$ cat config.mk
export PLATFORM = ihp-sg13g2
export DESIGN_NAME = uart_matrix_loader
export DESIGN_NICKNAME = d
export VERILOG_FILES = /design/src/rtl/accel_pkg.sv /design/src/rtl/uart_rx_8n1.sv /design/src/rtl/uart_matrix_loader.sv
export SDC_FILE = /design/constraint.sdc
export NUM_CORES = 1
export LEC_CHECK = 0
export ABC_CLOCK_PERIOD_IN_PS = 1150
export BUFFER_PORTS_ARGS = -buffer_cell sg13g2_buf_4
export CAP_MARGIN = 20
export CORE_ASPECT_RATIO = 0.6
export CORE_MARGIN = 17
export CORE_UTILIZATION = 45
export CTS_BUF_LIST = sg13g2_buf_8
export DETAILED_ROUTE_END_ITERATION = 12
export PLACE_DENSITY = 0.66
export SYNTH_ARGS = -nofsm -noshare
export SYNTH_HDL_FRONTEND = slang
export SYNTH_SLANG_ARGS = --single-unit
$ cat constraint.sdc
create_clock -name clk_in -period 1.15 [get_ports clk_in]
set_input_delay 0.2875 -clock clk_in [delete_from_list [all_inputs] [get_ports clk_in]]
set_output_delay 0.2875 -clock clk_in [all_outputs]
set_load 0.005 [all_outputs]
$ cat src/rtl/accel_pkg.sv
// Types and constants shared by the accelerator's host link, loader and compute side.
// Elements are Q8.24 fixed point, carried as raw 32-bit words.
package accel_pkg;

    localparam int unsigned BAUD_TICKS_DEFAULT = 10;

    typedef logic [31:0] q8_24_t;

    typedef enum logic [1:0] {
        RX_IDLE,
        RX_START,
        RX_DATA,
        RX_STOP
    } rx_state_e;

    typedef enum logic [1:0] {
        L_IDLE,
        L_LOAD_A,
        L_LOAD_B,
        L_DONE
    } loader_state_e;

endpackage

$ cat src/rtl/uart_rx_8n1.sv
// 8N1 UART receiver: 2-FF synchroniser and a mid-bit sampling FSM.
// Emits one-cycle valid or frame_err pulses; data_o holds the last shifted byte.
module uart_rx_8n1
    import accel_pkg::*;
#(
    parameter int unsigned BAUD_TICKS = BAUD_TICKS_DEFAULT
) (
    input  logic       clk_i,
    input  logic       rst_ni,
    input  logic       rx_i,
    output logic [7:0] data_o,
    output logic       valid_o,
    output logic       frame_err_o
);

    localparam int unsigned TICK_W = $clog2(BAUD_TICKS);
    localparam logic [TICK_W-1:0] HALF_LOAD = TICK_W'(BAUD_TICKS / 2 - 1);
    localparam logic [TICK_W-1:0] FULL_LOAD = TICK_W'(BAUD_TICKS - 1);

    logic              sync1_q, sync2_q;
    rx_state_e         state_q, state_d;
    logic [TICK_W-1:0] tick_q, tick_d;
    logic [2:0]        bit_q, bit_d;
    logic [7:0]        shift_q, shift_d;
    logic              valid_q, valid_d;
    logic              ferr_q, ferr_d;

    always_ff @(posedge clk_i or negedge rst_ni) begin
        if (!rst_ni) begin
            sync1_q <= 1'b1;
            sync2_q <= 1'b1;
            state_q <= RX_IDLE;
            tick_q  <= '0;
            bit_q   <= '0;
            shift_q <= '0;
            valid_q <= 1'b0;
            ferr_q  <= 1'b0;
        end else begin
            sync1_q <= rx_i;
            sync2_q <= sync1_q;
            state_q <= state_d;
            tick_q  <= tick_d;
            bit_q   <= bit_d;
            shift_q <= shift_d;
            valid_q <= valid_d;
            ferr_q  <= ferr_d;
        end
    end

    always_comb begin
        state_d = state_q;
        tick_d  = tick_q;
        bit_d   = bit_q;
        shift_d = shift_q;
        valid_d = 1'b0;
        ferr_d  = 1'b0;
        case (state_q)
            RX_IDLE: begin
                if (!sync2_q) begin
                    state_d = RX_START;
                    tick_d  = HALF_LOAD;
                end
            end
            RX_START: begin
                if (tick_q == '0) begin
                    // A start bit that is gone by mid-bit is treated as a glitch.
                    if (!sync2_q) begin
                        state_d = RX_DATA;
                        tick_d  = FULL_LOAD;
                        bit_d   = '0;
                    end else begin
                        state_d = RX_IDLE;
                    end
                end else begin
                    tick_d = tick_q - 1'b1;
                end
            end
            RX_DATA: begin
                if (tick_q == '0) begin
                    shift_d = {sync2_q, shift_q[7:1]};
                    tick_d  = FULL_LOAD;
                    if (bit_q == 3'd7) begin
                        state_d = RX_STOP;
                    end else begin
                        bit_d = bit_q + 3'd1;
                    end
                end else begin
                    tick_d = tick_q - 1'b1;
                end
            end
            RX_STOP: begin
                if (tick_q == '0) begin
                    // Leave at mid stop bit so an immediately following start bit is seen.
                    if (sync2_q) begin
                        valid_d = 1'b1;
                    end else begin
                        ferr_d = 1'b1;
                    end
                    state_d = RX_IDLE;
                end else begin
                    tick_d = tick_q - 1'b1;
                end
            end
            default: state_d = RX_IDLE;
        endcase
    end

    assign data_o      = shift_q;
    assign valid_o     = valid_q;
    assign frame_err_o = ferr_q;

endmodule

$ cat src/rtl/uart_matrix_loader.sv
// Loads matrices A then B from the host UART into the operand buffers, one
// little-endian Q8.24 element per ELEM_BYTES bytes, and pulses load_done_out at the end.
module uart_matrix_loader
    import accel_pkg::*;
#(
    parameter int unsigned BAUD_TICKS = BAUD_TICKS_DEFAULT,
    parameter int unsigned N_ELEMS    = 9,
    parameter int unsigned ELEM_BYTES = 4,
    parameter int unsigned ADDR_W     = 4
) (
    input  logic              clk_in,
    input  logic              rst_in,
    input  logic              arm_in,
    input  logic              rx_in,
    output logic              wr_en_out,
    output logic              wr_sel_out,
    output logic [ADDR_W-1:0] wr_addr_out,
    output logic [31:0]       wr_data_out,
    output logic              load_done_out,
    output logic              busy_out,
    output logic              frame_err_out
);

    localparam int unsigned BCNT_W = $clog2(ELEM_BYTES);
    localparam int unsigned ASM_W  = (ELEM_BYTES - 1) * 8;

    logic       rx_valid;
    logic       rx_ferr;
    logic [7:0] rx_data;

    uart_rx_8n1 #(
        .BAUD_TICKS (BAUD_TICKS)
    ) u_rx (
        .clk_i       (clk_in),
        .rst_ni      (rst_in),
        .rx_i        (rx_in),
        .data_o      (rx_data),
        .valid_o     (rx_valid),
        .frame_err_o (rx_ferr)
    );

    loader_state_e     state_q, state_d;
    logic [BCNT_W-1:0] byte_cnt_q, byte_cnt_d;
    logic [ADDR_W-1:0] elem_cnt_q, elem_cnt_d;
    logic [ASM_W-1:0]  asm_q, asm_d;
    logic              wr_en_q, wr_en_d;
    logic              wr_sel_q, wr_sel_d;
    logic [ADDR_W-1:0] wr_addr_q, wr_addr_d;
    q8_24_t            wr_data_q, wr_data_d;
    logic              done_q, done_d;
    logic              busy_q, busy_d;
    logic              ferr_q, ferr_d;

    // Only the earlier bytes are kept; the final byte completes the word on the fly.
    q8_24_t asm_word;
    assign asm_word = {rx_data, asm_q};

    always_ff @(posedge clk_in or negedge rst_in) begin
        if (!rst_in) begin
            state_q    <= L_IDLE;
            byte_cnt_q <= '0;
            elem_cnt_q <= '0;
            asm_q      <= '0;
            wr_en_q    <= 1'b0;
            wr_sel_q   <= 1'b0;
            wr_addr_q  <= '0;
            wr_data_q  <= '0;
            done_q     <= 1'b0;
            busy_q     <= 1'b0;
            ferr_q     <= 1'b0;
        end else begin
            state_q    <= state_d;
            byte_cnt_q <= byte_cnt_d;
            elem_cnt_q <= elem_cnt_d;
            asm_q      <= asm_d;
            wr_en_q    <= wr_en_d;
            wr_sel_q   <= wr_sel_d;
            wr_addr_q  <= wr_addr_d;
            wr_data_q  <= wr_data_d;
            done_q     <= done_d;
            busy_q     <= busy_d;
            ferr_q     <= ferr_d;
        end
    end

    always_comb begin
        state_d    = state_q;
        byte_cnt_d = byte_cnt_q;
        elem_cnt_d = elem_cnt_q;
        asm_d      = asm_q;
        wr_en_d    = 1'b0;
        wr_sel_d   = wr_sel_q;
        wr_addr_d  = wr_addr_q;
        wr_data_d  = wr_data_q;
        done_d     = 1'b0;
        busy_d     = busy_q;
        ferr_d     = ferr_q;
        case (state_q)
            L_IDLE: begin
                if (arm_in) begin
                    state_d    = L_LOAD_A;
                    busy_d     = 1'b1;
                    ferr_d     = 1'b0;
                    byte_cnt_d = '0;
                    elem_cnt_d = '0;
                end
            end
            L_LOAD_A, L_LOAD_B: begin
                if (rx_valid) begin
                    asm_d = asm_word[31:8];
                    if (byte_cnt_q == BCNT_W'(ELEM_BYTES - 1)) begin
                        byte_cnt_d = '0;
                        wr_en_d    = 1'b1;
                        wr_data_d  = asm_word;
                        wr_addr_d  = elem_cnt_q;
                        wr_sel_d   = (state_q == L_LOAD_B);
                        if (elem_cnt_q == ADDR_W'(N_ELEMS - 1)) begin
                            elem_cnt_d = '0;
                            state_d    = (state_q == L_LOAD_A) ? L_LOAD_B : L_DONE;
                        end else begin
                            elem_cnt_d = elem_cnt_q + 1'b1;
                        end
                    end else begin
                        byte_cnt_d = byte_cnt_q + 1'b1;
                    end
                end
            end
            L_DONE: begin
                done_d  = 1'b1;
                busy_d  = 1'b0;
                state_d = L_IDLE;
            end
            default: state_d = L_IDLE;
        endcase
        // A bad stop bit wins over a same-cycle arm so it is never lost.
        if (rx_ferr) begin
            ferr_d = 1'b1;
        end
    end

    assign wr_en_out     = wr_en_q;
    assign wr_sel_out    = wr_sel_q;
    assign wr_addr_out   = wr_addr_q;
    assign wr_data_out   = wr_data_q;
    assign load_done_out = done_q;
    assign busy_out      = busy_q;
    assign frame_err_out = ferr_q;

endmodule

---- After elaboration in Yosys (flattened, before gate mapping) ----
Index checks and enable logic that the tools add are counted.
word-level totals
  input bits .............................. 4
  output and inout bits ................... 41
  word-level logic and storage cells ...... 113
  register bits ........................... 94
cells by class
  muxes and demuxes ....................... 48
  equal/unequal tests ..................... 22
  reduce and logical (&&, ||, !) cells .... 20
  add/sub/neg operators ................... 4
operators with widths
  cell                   count
  $mux W4                9
  $mux W2                13
  $pmux W4 S4            1
  $mux W1                15
  $ne A2 B2 Y1 const B   7
  $mux W3                4
  $eq A2 B2 Y1 const B   5
  $ne A2 B1 Y1 const B   5
  $reduce_and A5 Y1      2
  $reduce_bool A2 Y1     5
  $reduce_and A3 Y1      3
  $pmux W2 S4            1
  $pmux W4 S2            1
  $reduce_and A2 Y1      4
  $reduce_and A4 Y1      2
  $pmux W2 S3            1
  $pmux W3 S2            1
  $add A4 B1 Y4 const B  1
  $eq A2 B1 Y1 const B   2
  $eq A4 B4 Y1 const B   1
  $logic_not A2 Y1       2
  $logic_not A4 Y1       1
  $pmux W2 S2            1
  $sub A4 B1 Y4 const B  1
  other kinds (6)        6

---- Logic depth before layout (Yosys ltp) ----
Gate-level depths: netlist (run 1).
  word-level depth ........................ 6
  mapped depth ............................ 6

---- By module ----
A second synthesis (run 1) with hierarchy kept.
second synthesis, totals
  cells, all modules ...................... 285
  area, all modules ....................... 7175.7 sq um
modules (own cells, without submodules)
  module              instances  area an instance (sq um)  seq. area each (sq um)  cells each
  uart_matrix_loader  1          5484.9                    3576.2                  202
  uart_rx_8n1         1          1690.9                    1028.8                  83

---- Worst setup path before layout (run 1) ----
OpenSTA, ideal clock, no wires.
  path type ............................... register -> register
  start ................................... reg state_q[1]
  end ..................................... reg asm_q[10]
  setup slack ............................. 0.148 ns
  arrival ................................. 0.884 ns
  period minus slack after synthesis ...... 1.002 ns
  cell stages (with the launch flop) ...... 6
  data required time ...................... 1.032 ns
  cell sequence ........................... dfrbpq_1 -> buf_16 -> xor2_1 -> nand2_2 -> buf_8 -> mux2_1
on the way
  word-level cells in the longest chain between the ends .. 3
  elaborated cells on any way between the ends .. 4
  those cells by class .................... 2 x eq/ne; 2 x reduce/logical
RTL lines
  element                                              RTL line                  RTL
  from (decl)                                          uart_matrix_loader.sv:42  loader_state_e state_q, state_d;
  from (signal assigned)                               uart_matrix_loader.sv:72  state_q <= state_d;
  $eq A2 B2 Y1 / $eq A2 B1 Y1 (equally long branches)  uart_matrix_loader.sv:98  case (state_q)
  $reduce_or A2 Y1 (*)                                 uart_matrix_loader.sv:98
  $reduce_and A2 Y1 (no source line) (*)               -
  to (signal assigned)                                 uart_matrix_loader.sv:75  asm_q <= asm_d;
  to (decl)                                            uart_matrix_loader.sv:45  logic [ASM_W-1:0] asm_q, asm_d;
Mark *: on every way between the ends. The rest lies on a longest branch, timed or not.
A chain may end at the register's enable or synchronous reset.

---- Final worst setup path (run 1) ----
  start ................................... reg byte_cnt_q[0]
  end ..................................... reg wr_data_q[24] (netlist: wr_data_out[24])
on the way
  word-level cells in the longest chain between the ends .. 2
RTL lines
  element                             RTL line                   RTL
  from (decl)                         uart_matrix_loader.sv:43   logic [BCNT_W-1:0] byte_cnt_q, byte_cnt_d;
  from (signal assigned)              uart_matrix_loader.sv:73   byte_cnt_q <= byte_cnt_d;
  $eq A2 B2 Y1                        uart_matrix_loader.sv:111  if (byte_cnt_q == BCNT_W'(ELEM_BYTES - 1)) begin
  $reduce_and A3 Y1 (no source line)  -
  to (signal assigned)                uart_matrix_loader.sv:79   wr_data_q <= wr_data_d;
  to (decl)                           uart_matrix_loader.sv:49   q8_24_t wr_data_q, wr_data_d;
No other way between the ends.

==> results of run 1 <==
==> cells by family (layout without fill, tap and decap cells) <==
kind of cell / after synthesis / in the layout / synth area share (%)
flip-flops: 94 / 94 / 63.5
XOR/XNOR: 2 / 2 / 0.401
multiplexers: 68 / 68 / 17.0
AND/OR/NAND/NOR: 74 / 74 / 9.31
AO/OA/AOI/OAI: 41 / 41 / 5.56
buffers and inverters: 22 / 115 / 4.18
==> flip-flops by register name, indices dropped and copies added (netlist names), 2 cells and up <==
register,flops
asm_q,24
state_q,2
u_rx.state_q,2
u_rx.data_o,8
byte_cnt_q,2
u_rx.tick_q,4
wr_addr_out,4
u_rx.bit_q,3
wr_data_out,32
elem_cnt_q,4
==> routing by layer <==
metal | GRT usage (%) | vias up | part of all wire [%]
Metal1 | - | 1326 | -
Metal2 | 12.1 | 1087 | 48
Metal3 | 10.6 | 12 | 52
Metal4 | 0 | 2 | 0.42
Metal5 | 0 | - | 0.088
==> worst paths after layout <==
path	startpoint	to	slack, ns
worst min register to register	u_rx.sync1_q$_DFF_PN1_	u_rx.sync2_q$_DFF_PN1_	0.19
max in group asynchronous	rst_in	u_rx.bit_q[1]$_DFFE_PN0P_	0.53
worst min-delay path	rx_in	u_rx.sync1_q$_DFF_PN1_	0.18
min in group asynchronous	rst_in	asm_q[8]$_DFFE_PN0P_	0.29
worst max register to register	byte_cnt_q[0]$_DFFE_PN0P_	wr_data_out[24]$_DFFE_PN0P_	0.08
worst max-delay path	byte_cnt_q[0]$_DFFE_PN0P_	wr_data_out[24]$_DFFE_PN0P_	0.08
==> worst register-to-register path: stages (launching register included) <==
cell             delay (ns)
sg13g2_dfrbpq_1        0.25
sg13g2_nand3_1         0.11
sg13g2_nor2_1          0.11
sg13g2_buf_2           0.14
sg13g2_buf_2           0.15
sg13g2_mux2_1          0.19
==> through the flow <==
step	std cells	cell area, sq um	worst slack (ns)	total power, mW
final	394	8440	0.0842	7.69
after global routing	394	8440	0.00618	8.00
after CTS	392	8410	0.0219	7.74
after detailed placement	373	8000	0.0265	5.88
after global placement	373	8000	0.0593	5.86
after floorplan	301	7250	0.148	5.61
==> area by class of cell <==
class                      instances  area [sq um]
fill                             788          6990
multi-input combinational        185          2340
clock buffer                      17           401
clock inverter                     2          10.9
sequential                        94          4600
inverter                           9          49.0
timing repair buffer              87          1030
==> placed cells by master, fill, tap and decap left out, drive strengths merged <==
| cell type | Yosys | final |
|---|---|---|
| nor2 | 14 | 14 |
| nor3 | 6 | 6 |
| buf | 13 | 104 |
| nor4 | 1 | 1 |
| xnor2 | 1 | 1 |
| a21oi | 10 | 10 |
| nand2 | 19 | 19 |
| nand2b | 6 | 6 |
| a21o | 3 | 3 |
| nand3 | 9 | 9 |
| xor2 | 1 | 1 |
| inv | 9 | 11 |
| nand4 | 4 | 4 |
| and3 | 3 | 3 |
| o21ai | 23 | 23 |
| a221oi | 3 | 3 |
| a22oi | 2 | 2 |
| dfrbpq | 94 | 94 |
| mux2 | 68 | 68 |
| nand3b | 4 | 4 |
| or2 | 1 | 1 |
| or4 | 1 | 1 |
| nor2b | 6 | 6 |
==> where the power goes <==
| part | switching, mW | internal [mW] |
|---|---|---|
| logic | 0.384 | 0.424 |
| clock network | 0.759 | 1.08 |
| registers | 0.202 | 4.84 |
==> what timing repair did <==
action	in CTS	in global routing
resized for setup	0	2
endpoints found under the setup margin	0	23
setup buffers	0	2
==> metrics.txt, run 1 <==
run status finished with violations; violations in the final reports fanout limit; Setup Total Neg Slack 0 ns; total number of placement rows 25; post-route clock skew 0.00262 ns; launching element type of the critical path flip-flop; antenna violations before repair 0; library cell with the largest summed area after synthesis sg13g2_dfrbpq_1; starting utilization of the core area 47.0%; path category of the worst min-delay check input port to flip-flop; clock latency at the later pin of the worst-skew pair 0.23 ns; total global routing overflow 0; number of warnings printed during yosys synthesis 1; Die Footprint 26,200 sq um; sequential element share of the synthesized area 63.5%; unrepaired setup endpoints after global routing false; horizontal die dimension 198 um; area share of the largest cell type after synthesis 63.5%; post-synthesis to final-layout area growth 16.4%; most common cell in the synthesized netlist sg13g2_dfrbpq_1; Pre-antenna DRT Iters 4; worst hold path stage count 2; CP cell instances nand3_1 > nor2_1 > buf_2 > buf_2 > mux2_1; worst-margin pin slew 0.224 ns; top_reg_cell synth sg13g2_dfrbpq_1; DR WL Metal3 5.29 mm; leakage power 499 nW; number of tap cells inserted 0; number of buffers created by CTS 17; final hold violations 0; kind of cell adding the most delay to the critical path buffers and inverters; relative slew slack 91.1%; global-route total usage across every layer 5.63%; final slew viol count 0; WP data required 1.26 ns; post-synth net total 305; I/O Buffers 44; most common library cells after synthesis sg13g2_dfrbpq_1 (94), sg13g2_mux2_1 (68), sg13g2_o21ai_1 (23), sg13g2_nand2_1 (17), sg13g2_nor2_1 (14); top area cells in the synthesized netlist sg13g2_dfrbpq_1 (64%), sg13g2_mux2_1 (17%), sg13g2_o21ai_1 (2.9%), sg13g2_buf_8 (2.0%), sg13g2_nand2_1 (1.7%); crit-path max FO 7; smallest hold slack 0.177 ns; period utilization 92.7%; root buffer cell sg13g2_buf_8; # hold bufs at CTS 0; height of the chip 132 um; power per cell area 912 nW/um^2; fraction of final layout cells sized beyond drive strength 1 21.3%; Remaining DRCs 0; deepest level of the CTS H-tree 4; per-cell routed wire length 25.9 um; logic depth of the worst setup path including buffers 5; number of buffer and inverter instances along the worst setup path 2; Clock Sink Count 94; number of cell instances on the worst register-to-register path 5; wire length the detailed router placed on Metal2 4.84 mm; arrival time worst endpoint 1.17 ns; master of the slowest instance on the critical path sg13g2_dfrbpq_1; most frequent cell on the critical path sg13g2_buf_2; number of instances in the synthesized netlist 301; # IOs 45; net count of the finished layout 398; number of distinct library cell variants in the gate-level netlist after synthesis 29; drt total wl 10.2 mm; core footprint 15,400 sq um; number of vias after detailed routing 2,427; max-fanout violation count 1; total setup violations reported at the end of the flow 0; Final Critical Period 1.07 ns; wire length on Metal4 43 um; drt initial violations 129; number of max-cap violations 0; number of nets with antenna violations after routing 0; start-to-end type of the worst setup path flip-flop to flip-flop; count of antenna diodes in the layout 0; Layout Utilization 54.7%; drt via density 6.16; vias in the first global route 2,703; FF+latch count, synth 94; post-synthesis instance area 7250 sq um; wire length of the first global-routing pass 16.9 mm; Max stage delay on crit path 0.25 ns; routability congestion estimate 0.481; Fmax 938 MHz; Clock Path Buffers 2; Synth Area per Inst 24.1 sq um; type of destination of the critical path flip-flop; clock slew at reported path FFs 0.03 ns; HPWL reported at the end of detailed placement 7.65 mm; worst vdd ir 8420 uV; maximum number of pins on one net before global-route repair 17; CTS tree done
(Power assumes the default switching activity.)
==> inputs of run 2 (changes only) <==
--- a/config.mk
+++ b/config.mk
@@ -13,7 +13,9 @@
 export CORE_UTILIZATION = 45
 export CTS_BUF_LIST = sg13g2_buf_8
 export DETAILED_ROUTE_END_ITERATION = 12
+export MAX_ROUTING_LAYER = Metal4
 export PLACE_DENSITY = 0.66
+export SLEW_MARGIN = 20
 export SYNTH_ARGS = -nofsm -noshare
 export SYNTH_HDL_FRONTEND = slang
 export SYNTH_SLANG_ARGS = --single-unit
==> run 2 against run 1 <==
The run still ends with fanout limit unresolved. Routed wire length rose by 0.59%. Maximum frequency shrank 0.12%. Combinational power barely moved. Global-route usage up 2.2 points. Sequential cell count unchanged. First-iteration DRC count is 5.4% lower. Via count about the same. Sequential power hardly changed. Largest cell class unchanged.
==> metrics.txt, run 2 (same netlist as run 1, synthesis figures left out) <==
height of the chip 132 um (unchanged); path category of the worst min-delay check input port to flip-flop; core footprint 15,400 sq um (unchanged); drt via density 6.16 (about the same); global-route total usage across every layer 7.80% (+2.2 points); final slew viol count 0 (unchanged); maximum number of pins on one net before global-route repair 17 (unchanged); Fmax 937 MHz (-0.12%); number of nets with antenna violations after routing 0 (unchanged); smallest hold slack 0.178 ns (+0.000634 ns); most frequent standard cell in the layout excluding fill and tap cells sg13g2_dfrbpq_1; violations in the final reports fanout limit; part of the total power dissipated in the clock network 24.0% (about the same); total global routing overflow 0 (unchanged); root buffer cell sg13g2_buf_8; post-route clock skew 0.00459 ns (+0.00196 ns); horizontal die dimension 198 um (unchanged); period utilization 92.8% (+0.12 points); max reg flops 32 (unchanged); summed area of non-filler cells in the final layout 8440 sq um (unchanged); final hold violations 0 (unchanged); run status finished with violations; Clock Path Buffers 2 (unchanged); HPWL reported at the end of detailed placement 7.65 mm (unchanged); antenna violations before repair 0 (unchanged); placed instance count 373 (unchanged); # IOs 45 (unchanged); number of vias after detailed routing 2,428 (+0.041%); Clock Sink Count 94 (unchanged); relative slew slack 91.0% (about the same); type of destination of the critical path flip-flop; worst slack at placement 0.0265 ns (unchanged); Remaining DRCs 0 (unchanged); post-route setup slack 0.0829 ns (-0.00133 ns); net count of the finished layout 398 (unchanged); Sw Pwr 1.35 mW (+0.17%); internal power 6.35 mW (about the same); drt initial violations 122 (-5.4%); commonest non-fill, non-tap cells in the layout sg13g2_dfrbpq_1 (94), sg13g2_mux2_1 (68), sg13g2_buf_4 (47), sg13g2_buf_1 (25), sg13g2_o21ai_1 (23); total setup violations reported at the end of the flow 0 (unchanged); starting utilization of the core area 47.0% (unchanged); unrepaired setup endpoints after global routing false; worst-margin pin slew 0.226 ns (+0.00132 ns); power per cell area 912 nW/um^2 (about the same); number of filler cells placed in the layout 788 (unchanged); number of buffers created by CTS 17 (unchanged); vias in the first global route 2,727 (+0.89%); post-layout instance count excluding filler cells 394 (unchanged); clock slew at reported path FFs 0.03 ns (about the same); launching element type of the critical path flip-flop; Setup Total Neg Slack 0 ns (unchanged); CTS tree done; Pre-antenna DRT Iters 4 (unchanged); Die Footprint 26,200 sq um (unchanged); total number of placement rows 25 (unchanged); drt total wl 10.2 mm (+0.59%); arrival time worst endpoint 1.17 ns (about the same); start-to-end type of the worst setup path flip-flop to flip-flop; Final Power 7.69 mW (about the same); clock latency at the later pin of the worst-skew pair 0.23 ns (about the same); post-synthesis to final-layout area growth 16.4% (unchanged); I/O Buffers 44 (unchanged); placed inst area 8000 sq um (unchanged); wire length of the first global-routing pass 16.9 mm (about the same); worst vdd ir 8430 uV (+0.18%); fraction of final layout cells sized beyond drive strength 1 21.3% (unchanged); leakage power 499 nW (unchanged); # hold bufs at CTS 0 (unchanged); per-cell routed wire length 26.0 um (+0.59%); number of tap cells inserted 0 (unchanged); routability congestion estimate 0.594 (+23%); combinational power share 10.5% (about the same); Final Critical Period 1.07 ns (+0.00133 ns); Flop pwr share 65.5% (about the same); number of max-cap violations 0 (unchanged); Layout Utilization 54.7% (unchanged); max-fanout violation count 1 (unchanged); Net Sw Frac 17.5% (+0.025 points); count of antenna diodes in the layout 0 (unchanged); WP data required 1.26 ns (about the same); crit-path max FO 8 (+1); deepest level of the CTS H-tree 4 (unchanged)
## run 2: cell counts in the layout (fill, tap and decap cells not counted)
No cell type changed its count.
## run 2: final cells by class
cell class	instances	area [sq um]	share of cell area, %
clock buffers	17	401	4.75
clock inverters	2	10.9	0.129
inverters	9	49.0	0.581
multi-input cells	185	2340	27.7
flip-flops and latches	94	4600	54.6
repair buffers	87	1030	12.2
## run 2: what timing repair did
item	4_1_cts	5_1_grt
setup endpoints to repair	0	23
setup buffers	0	2
gates resized for setup	0	2
## run 2: routing by layer
metal | GRT usage (%) | routed length, um | part of all wire [%]
Metal5 | - | 0 | 0
Metal4 | 0 | 65 | 0.63
Metal3 | 10.5 | 5280 | 52
Metal2 | 12.0 | 4900 | 48
## run 2: worst paths after layout
path	slack [ns]	from	cells after the start	endpoint
worst max-delay path	0.08	state_q[1]$_DFFE_PN0P_	5	wr_data_out[4]$_DFFE_PN0P_
max in group asynchronous	0.53	rst_in	3	u_rx.data_o[6]$_DFFE_PN0P_
min in group asynchronous	0.29	rst_in	1	asm_q[8]$_DFFE_PN0P_
worst min-delay path	0.18	rx_in	2	u_rx.sync1_q$_DFF_PN1_
worst min register to register	0.19	u_rx.sync1_q$_DFF_PN1_	0	u_rx.sync2_q$_DFF_PN1_
worst max register to register	0.08	state_q[1]$_DFFE_PN0P_	5	wr_data_out[4]$_DFFE_PN0P_
## run 2: power by group through the flow
stage / logic, mW / clock network, mW / registers, mW
6_report: 0.807 / 1.84 / 5.04
5_1_grt: 0.908 / 2.02 / 5.08
4_1_cts: 0.801 / 1.89 / 5.04
3_5_place_dp: 0.792 / 0 / 5.09
3_3_place_gp: 0.784 / 0 / 5.08
2_1_floorplan: 0.583 / 0 / 5.02
## run 2: critical path, stage by stage (launching register included)
cell and delay [ns]:
sg13g2_dfrbpq_1 0.22, sg13g2_xnor2_1 0.14, sg13g2_nor2_1 0.12, sg13g2_buf_2 0.14, sg13g2_buf_2 0.15, sg13g2_mux2_1 0.18
==> inputs of run 3 (changes only) <==
--- a/config.mk
+++ b/config.mk
@@ -18,4 +18,5 @@
 export SLEW_MARGIN = 20
 export SYNTH_ARGS = -nofsm -noshare
 export SYNTH_HDL_FRONTEND = slang
+export SYNTH_HIERARCHICAL = 1
 export SYNTH_SLANG_ARGS = --single-unit
==> run 3 against run 2 <==
The flow still finishes with violations (fanout limit). Hold slack worse by 0.0011 ns. Die area shrank 0.79%. Cell count fell by 4.8%. Register-to-register slack got worse by 0.02 ns. Maximum frequency down 2.1%. Clock skew about the same. Sequential cell count unchanged. Synthesized cell count fell by 5.3%. Largest power group unchanged.
==> metrics.txt, run 3 <==
placed inst area 7910 sq um (-1.2%); FF+latch count, synth 94 (unchanged); Clock Path Buffers 2 (unchanged); CTS tree done; CP cell instances xor2_1 > and2_2 > buf_8 > buf_4 > mux2_2; crit-path max FO 8 (unchanged); HPWL reported at the end of detailed placement 7.66 mm (+0.13%); post-synthesis to final-layout area growth 16.1%; final slew viol count 0 (unchanged); Final Critical Period 1.09 ns (+0.0228 ns); # hold bufs at CTS 0 (unchanged); relative slew slack 90.2% (-0.76 points); maximum number of pins on one net before global-route repair 17 (unchanged); deepest level of the CTS H-tree 4 (unchanged); most common cell in the synthesized netlist sg13g2_dfrbpq_1; master of the slowest instance on the critical path sg13g2_dfrbpq_1; Pre-antenna DRT Iters 4 (unchanged); kind of cell adding the most delay to the critical path buffers and inverters; total setup violations reported at the end of the flow 0 (unchanged); most common library cells after synthesis sg13g2_dfrbpq_1 (94), sg13g2_mux2_1 (62), sg13g2_nand2_1 (19), sg13g2_o21ai_1 (16); most frequent standard cell in the layout excluding fill and tap cells sg13g2_dfrbpq_1; per-cell routed wire length 27.1 um (+4.4%); summed area of non-filler cells in the final layout 8330 sq um (-1.3%); start-to-end type of the worst setup path flip-flop to flip-flop; worst vdd ir 5400 uV (-36%); area share of the largest cell type after synthesis 64.2% (+0.64 points); commonest non-fill, non-tap cells in the layout sg13g2_dfrbpq_1 (94), sg13g2_mux2_1 (62), sg13g2_buf_4 (48), sg13g2_buf_1 (23), sg13g2_buf_8 (21); Sw Pwr 1.29 mW (-4.1%); # IOs 45 (unchanged); starting utilization of the core area 46.7% (-0.33 points); Die Footprint 26,000 sq um (-0.79%); drt total wl 10.2 mm (-0.66%); number of nets with antenna violations after routing 0 (unchanged); type of destination of the critical path flip-flop; synthesized-area fraction occupied by ao, oa, aoi and oai cells 4.95% (-0.60 points); max-fanout violation count 1 (unchanged); max reg flops 32 (unchanged); number of warnings printed during yosys synthesis 4 (+3); number of vias after detailed routing 2,351 (-3.2%); wire length of the first global-routing pass 16.4 mm (-3.2%); number of filler cells placed in the layout 805 (+2.2%); worst-case register-to-register setup slack 0.06 ns (-0.02 ns); fraction of synthesized area in multiplexers 18.2% (+1.2 points); smallest hold slack 0.177 ns (-0.00106 ns); post-synthesis share of cell area spent on and, or, nand and nor gates 7.66% (-1.7 points); power per cell area 920 nW/um^2 (+0.86%); I/O Buffers 44 (unchanged); root buffer cell sg13g2_buf_8; WP data required 1.26 ns (about the same); post-route clock skew 0.00470 ns (+0.000115 ns); period utilization 94.8% (+2.0 points); Max stage delay on crit path 0.21 ns (about the same); Flop pwr share 66.0% (+0.5 points); clock slew at reported path FFs 0.03 ns (about the same); post-synthesis instance area 7180 sq um (-1.0%); fraction of final layout cells sized beyond drive strength 1 24.0% (+2.7 points); global-route total usage across every layer 7.79% (-0.017 points); combinational family with the most area after synthesis multiplexers; total number of placement rows 25 (unchanged); number of instances in the synthesized netlist 285 (-5.3%); Clock Sink Count 94 (unchanged); number of buffers created by CTS 17 (unchanged); violations in the final reports fanout limit; Layout Utilization 54.2% (-0.53 points); top area cells in the synthesized netlist sg13g2_dfrbpq_1 (64%), sg13g2_mux2_1 (16%), sg13g2_mux2_2 (2.5%), sg13g2_buf_8 (2.3%), sg13g2_o21ai_1 (2.0%); number of distinct library cell variants in the gate-level netlist after synthesis 28 (-3.4%); Synth Area per Inst 25.2 sq um (+4.6%); path category of the worst min-delay check input port to flip-flop; Net Sw Frac 16.9% (-0.65 points); worst-margin pin slew 0.245 ns (+0.0191 ns); total global routing overflow 0 (unchanged); library cell with the largest summed area after synthesis sg13g2_dfrbpq_1; post-synthesis share of cell area spent on xor and xnor gates 0.202% (-0.20 points); antenna violations before repair 0 (unchanged); combinational power share 10.0% (-0.5 points); top_reg_cell synth sg13g2_dfrbpq_1; post-synth net total 289 (-5.2%); sequential element share of the synthesized area 64.2% (+0.64 points); placed instance count 355 (-4.8%); arrival time worst endpoint 1.20 ns (+0.03 ns); number of buffer and inverter instances along the worst setup path 2 (unchanged); core footprint 15,400 sq um (-0.29%); drt initial violations 109 (-11%); height of the chip 132 um (-0.37%); Remaining DRCs 0 (unchanged); leakage power 500 nW (+0.19%); Fmax 917 MHz (-2.1%); number of max-cap violations 0 (unchanged); drt via density 6.27 (+1.7%); post-layout instance count excluding filler cells 375 (-4.8%); horizontal die dimension 197 um (-0.42%); number of tap cells inserted 0 (unchanged); routability congestion estimate 0.591 (-0.52%); vias in the first global route 2,596 (-4.8%); launching element type of the critical path flip-flop; final hold violations 0 (unchanged); internal power 6.37 mW (+0.37%); part of the total power dissipated in the clock network 24.0% (about the same); count of antenna diodes in the layout 0 (unchanged); net count of the finished layout 379 (-4.8%); run status finished with violations; clock latency at the later pin of the worst-skew pair 0.23 ns (about the same)
==> run 3: stage by stage <==
stage	power, mW	setup slack (ns)	setup TNS [ns]
after detailed placement	5.87	0.0712	0
after CTS	7.73	0.0729	0
final	7.66	0.0600	0
after global placement	5.84	0.119	0
after global routing	7.98	-0.0194	-0.123
after floorplan	5.56	0.0560	0
==> run 3: cell families after synthesis <==
family                 Yosys count
flip-flops                      94
multiplexers                    71
AND/OR/NAND/NOR                 62
AO/OA/AOI/OAI                   35
buffers and inverters           22
XOR/XNOR                         1
==> run 3: final timing paths <==
| check | cells past startpoint | startpoint | end |
|---|---|---|---|
| worst max-delay path | 5 | state_q[0]$_DFFE_PN0P_ | wr_data_out[20]$_DFFE_PN0P_ |
| worst min-delay path | 2 | rx_in | u_rx/sync1_q$_DFF_PN1_ |
| worst max register to register | 5 | state_q[0]$_DFFE_PN0P_ | wr_data_out[20]$_DFFE_PN0P_ |
| worst min register to register | 0 | u_rx/sync1_q$_DFF_PN1_ | u_rx/sync2_q$_DFF_PN1_ |
| max in group asynchronous | 4 | rst_in | wr_data_out[11]$_DFFE_PN0P_ |
| min in group asynchronous | 1 | rst_in | wr_data_out[27]$_DFFE_PN0P_ |
==> run 3: timing repair <==
action,in CTS,in global routing
gates resized for setup,0,1
setup buffers,0,1
setup endpoints to repair,0,13
==> run 3: routing by layer <==
metal	share of wire, %	vias to the layer above	wire (um)	global-route usage, %
Metal2	47	1052	4760	11.9
Metal5	0	-	0	-
Metal1	-	1270	-	-
Metal4	1.1	0	112	0
Metal3	52	29	5310	10.6
==> run 3: cell type report <==
class	instances	area, sq um	share of cell area, %
Sequential cell	94	4600	55.3
Multi-Input combinational cell	169	2230	26.7
Timing Repair Buffer	83	1030	12.4
Clock buffer	17	401	4.81
Inverter	10	54.4	0.654
Clock inverter	2	10.9	0.131
==> run 3: power groups by stage <==
stage                     logic (mW)  clock network (mW)  registers (mW)
after floorplan                0.521                   0            5.04
after global placement         0.753                   0            5.09
after detailed placement       0.768                   0            5.10
after CTS                      0.776                1.89            5.06
after global routing           0.858                2.03            5.09
final                          0.768                1.84            5.06
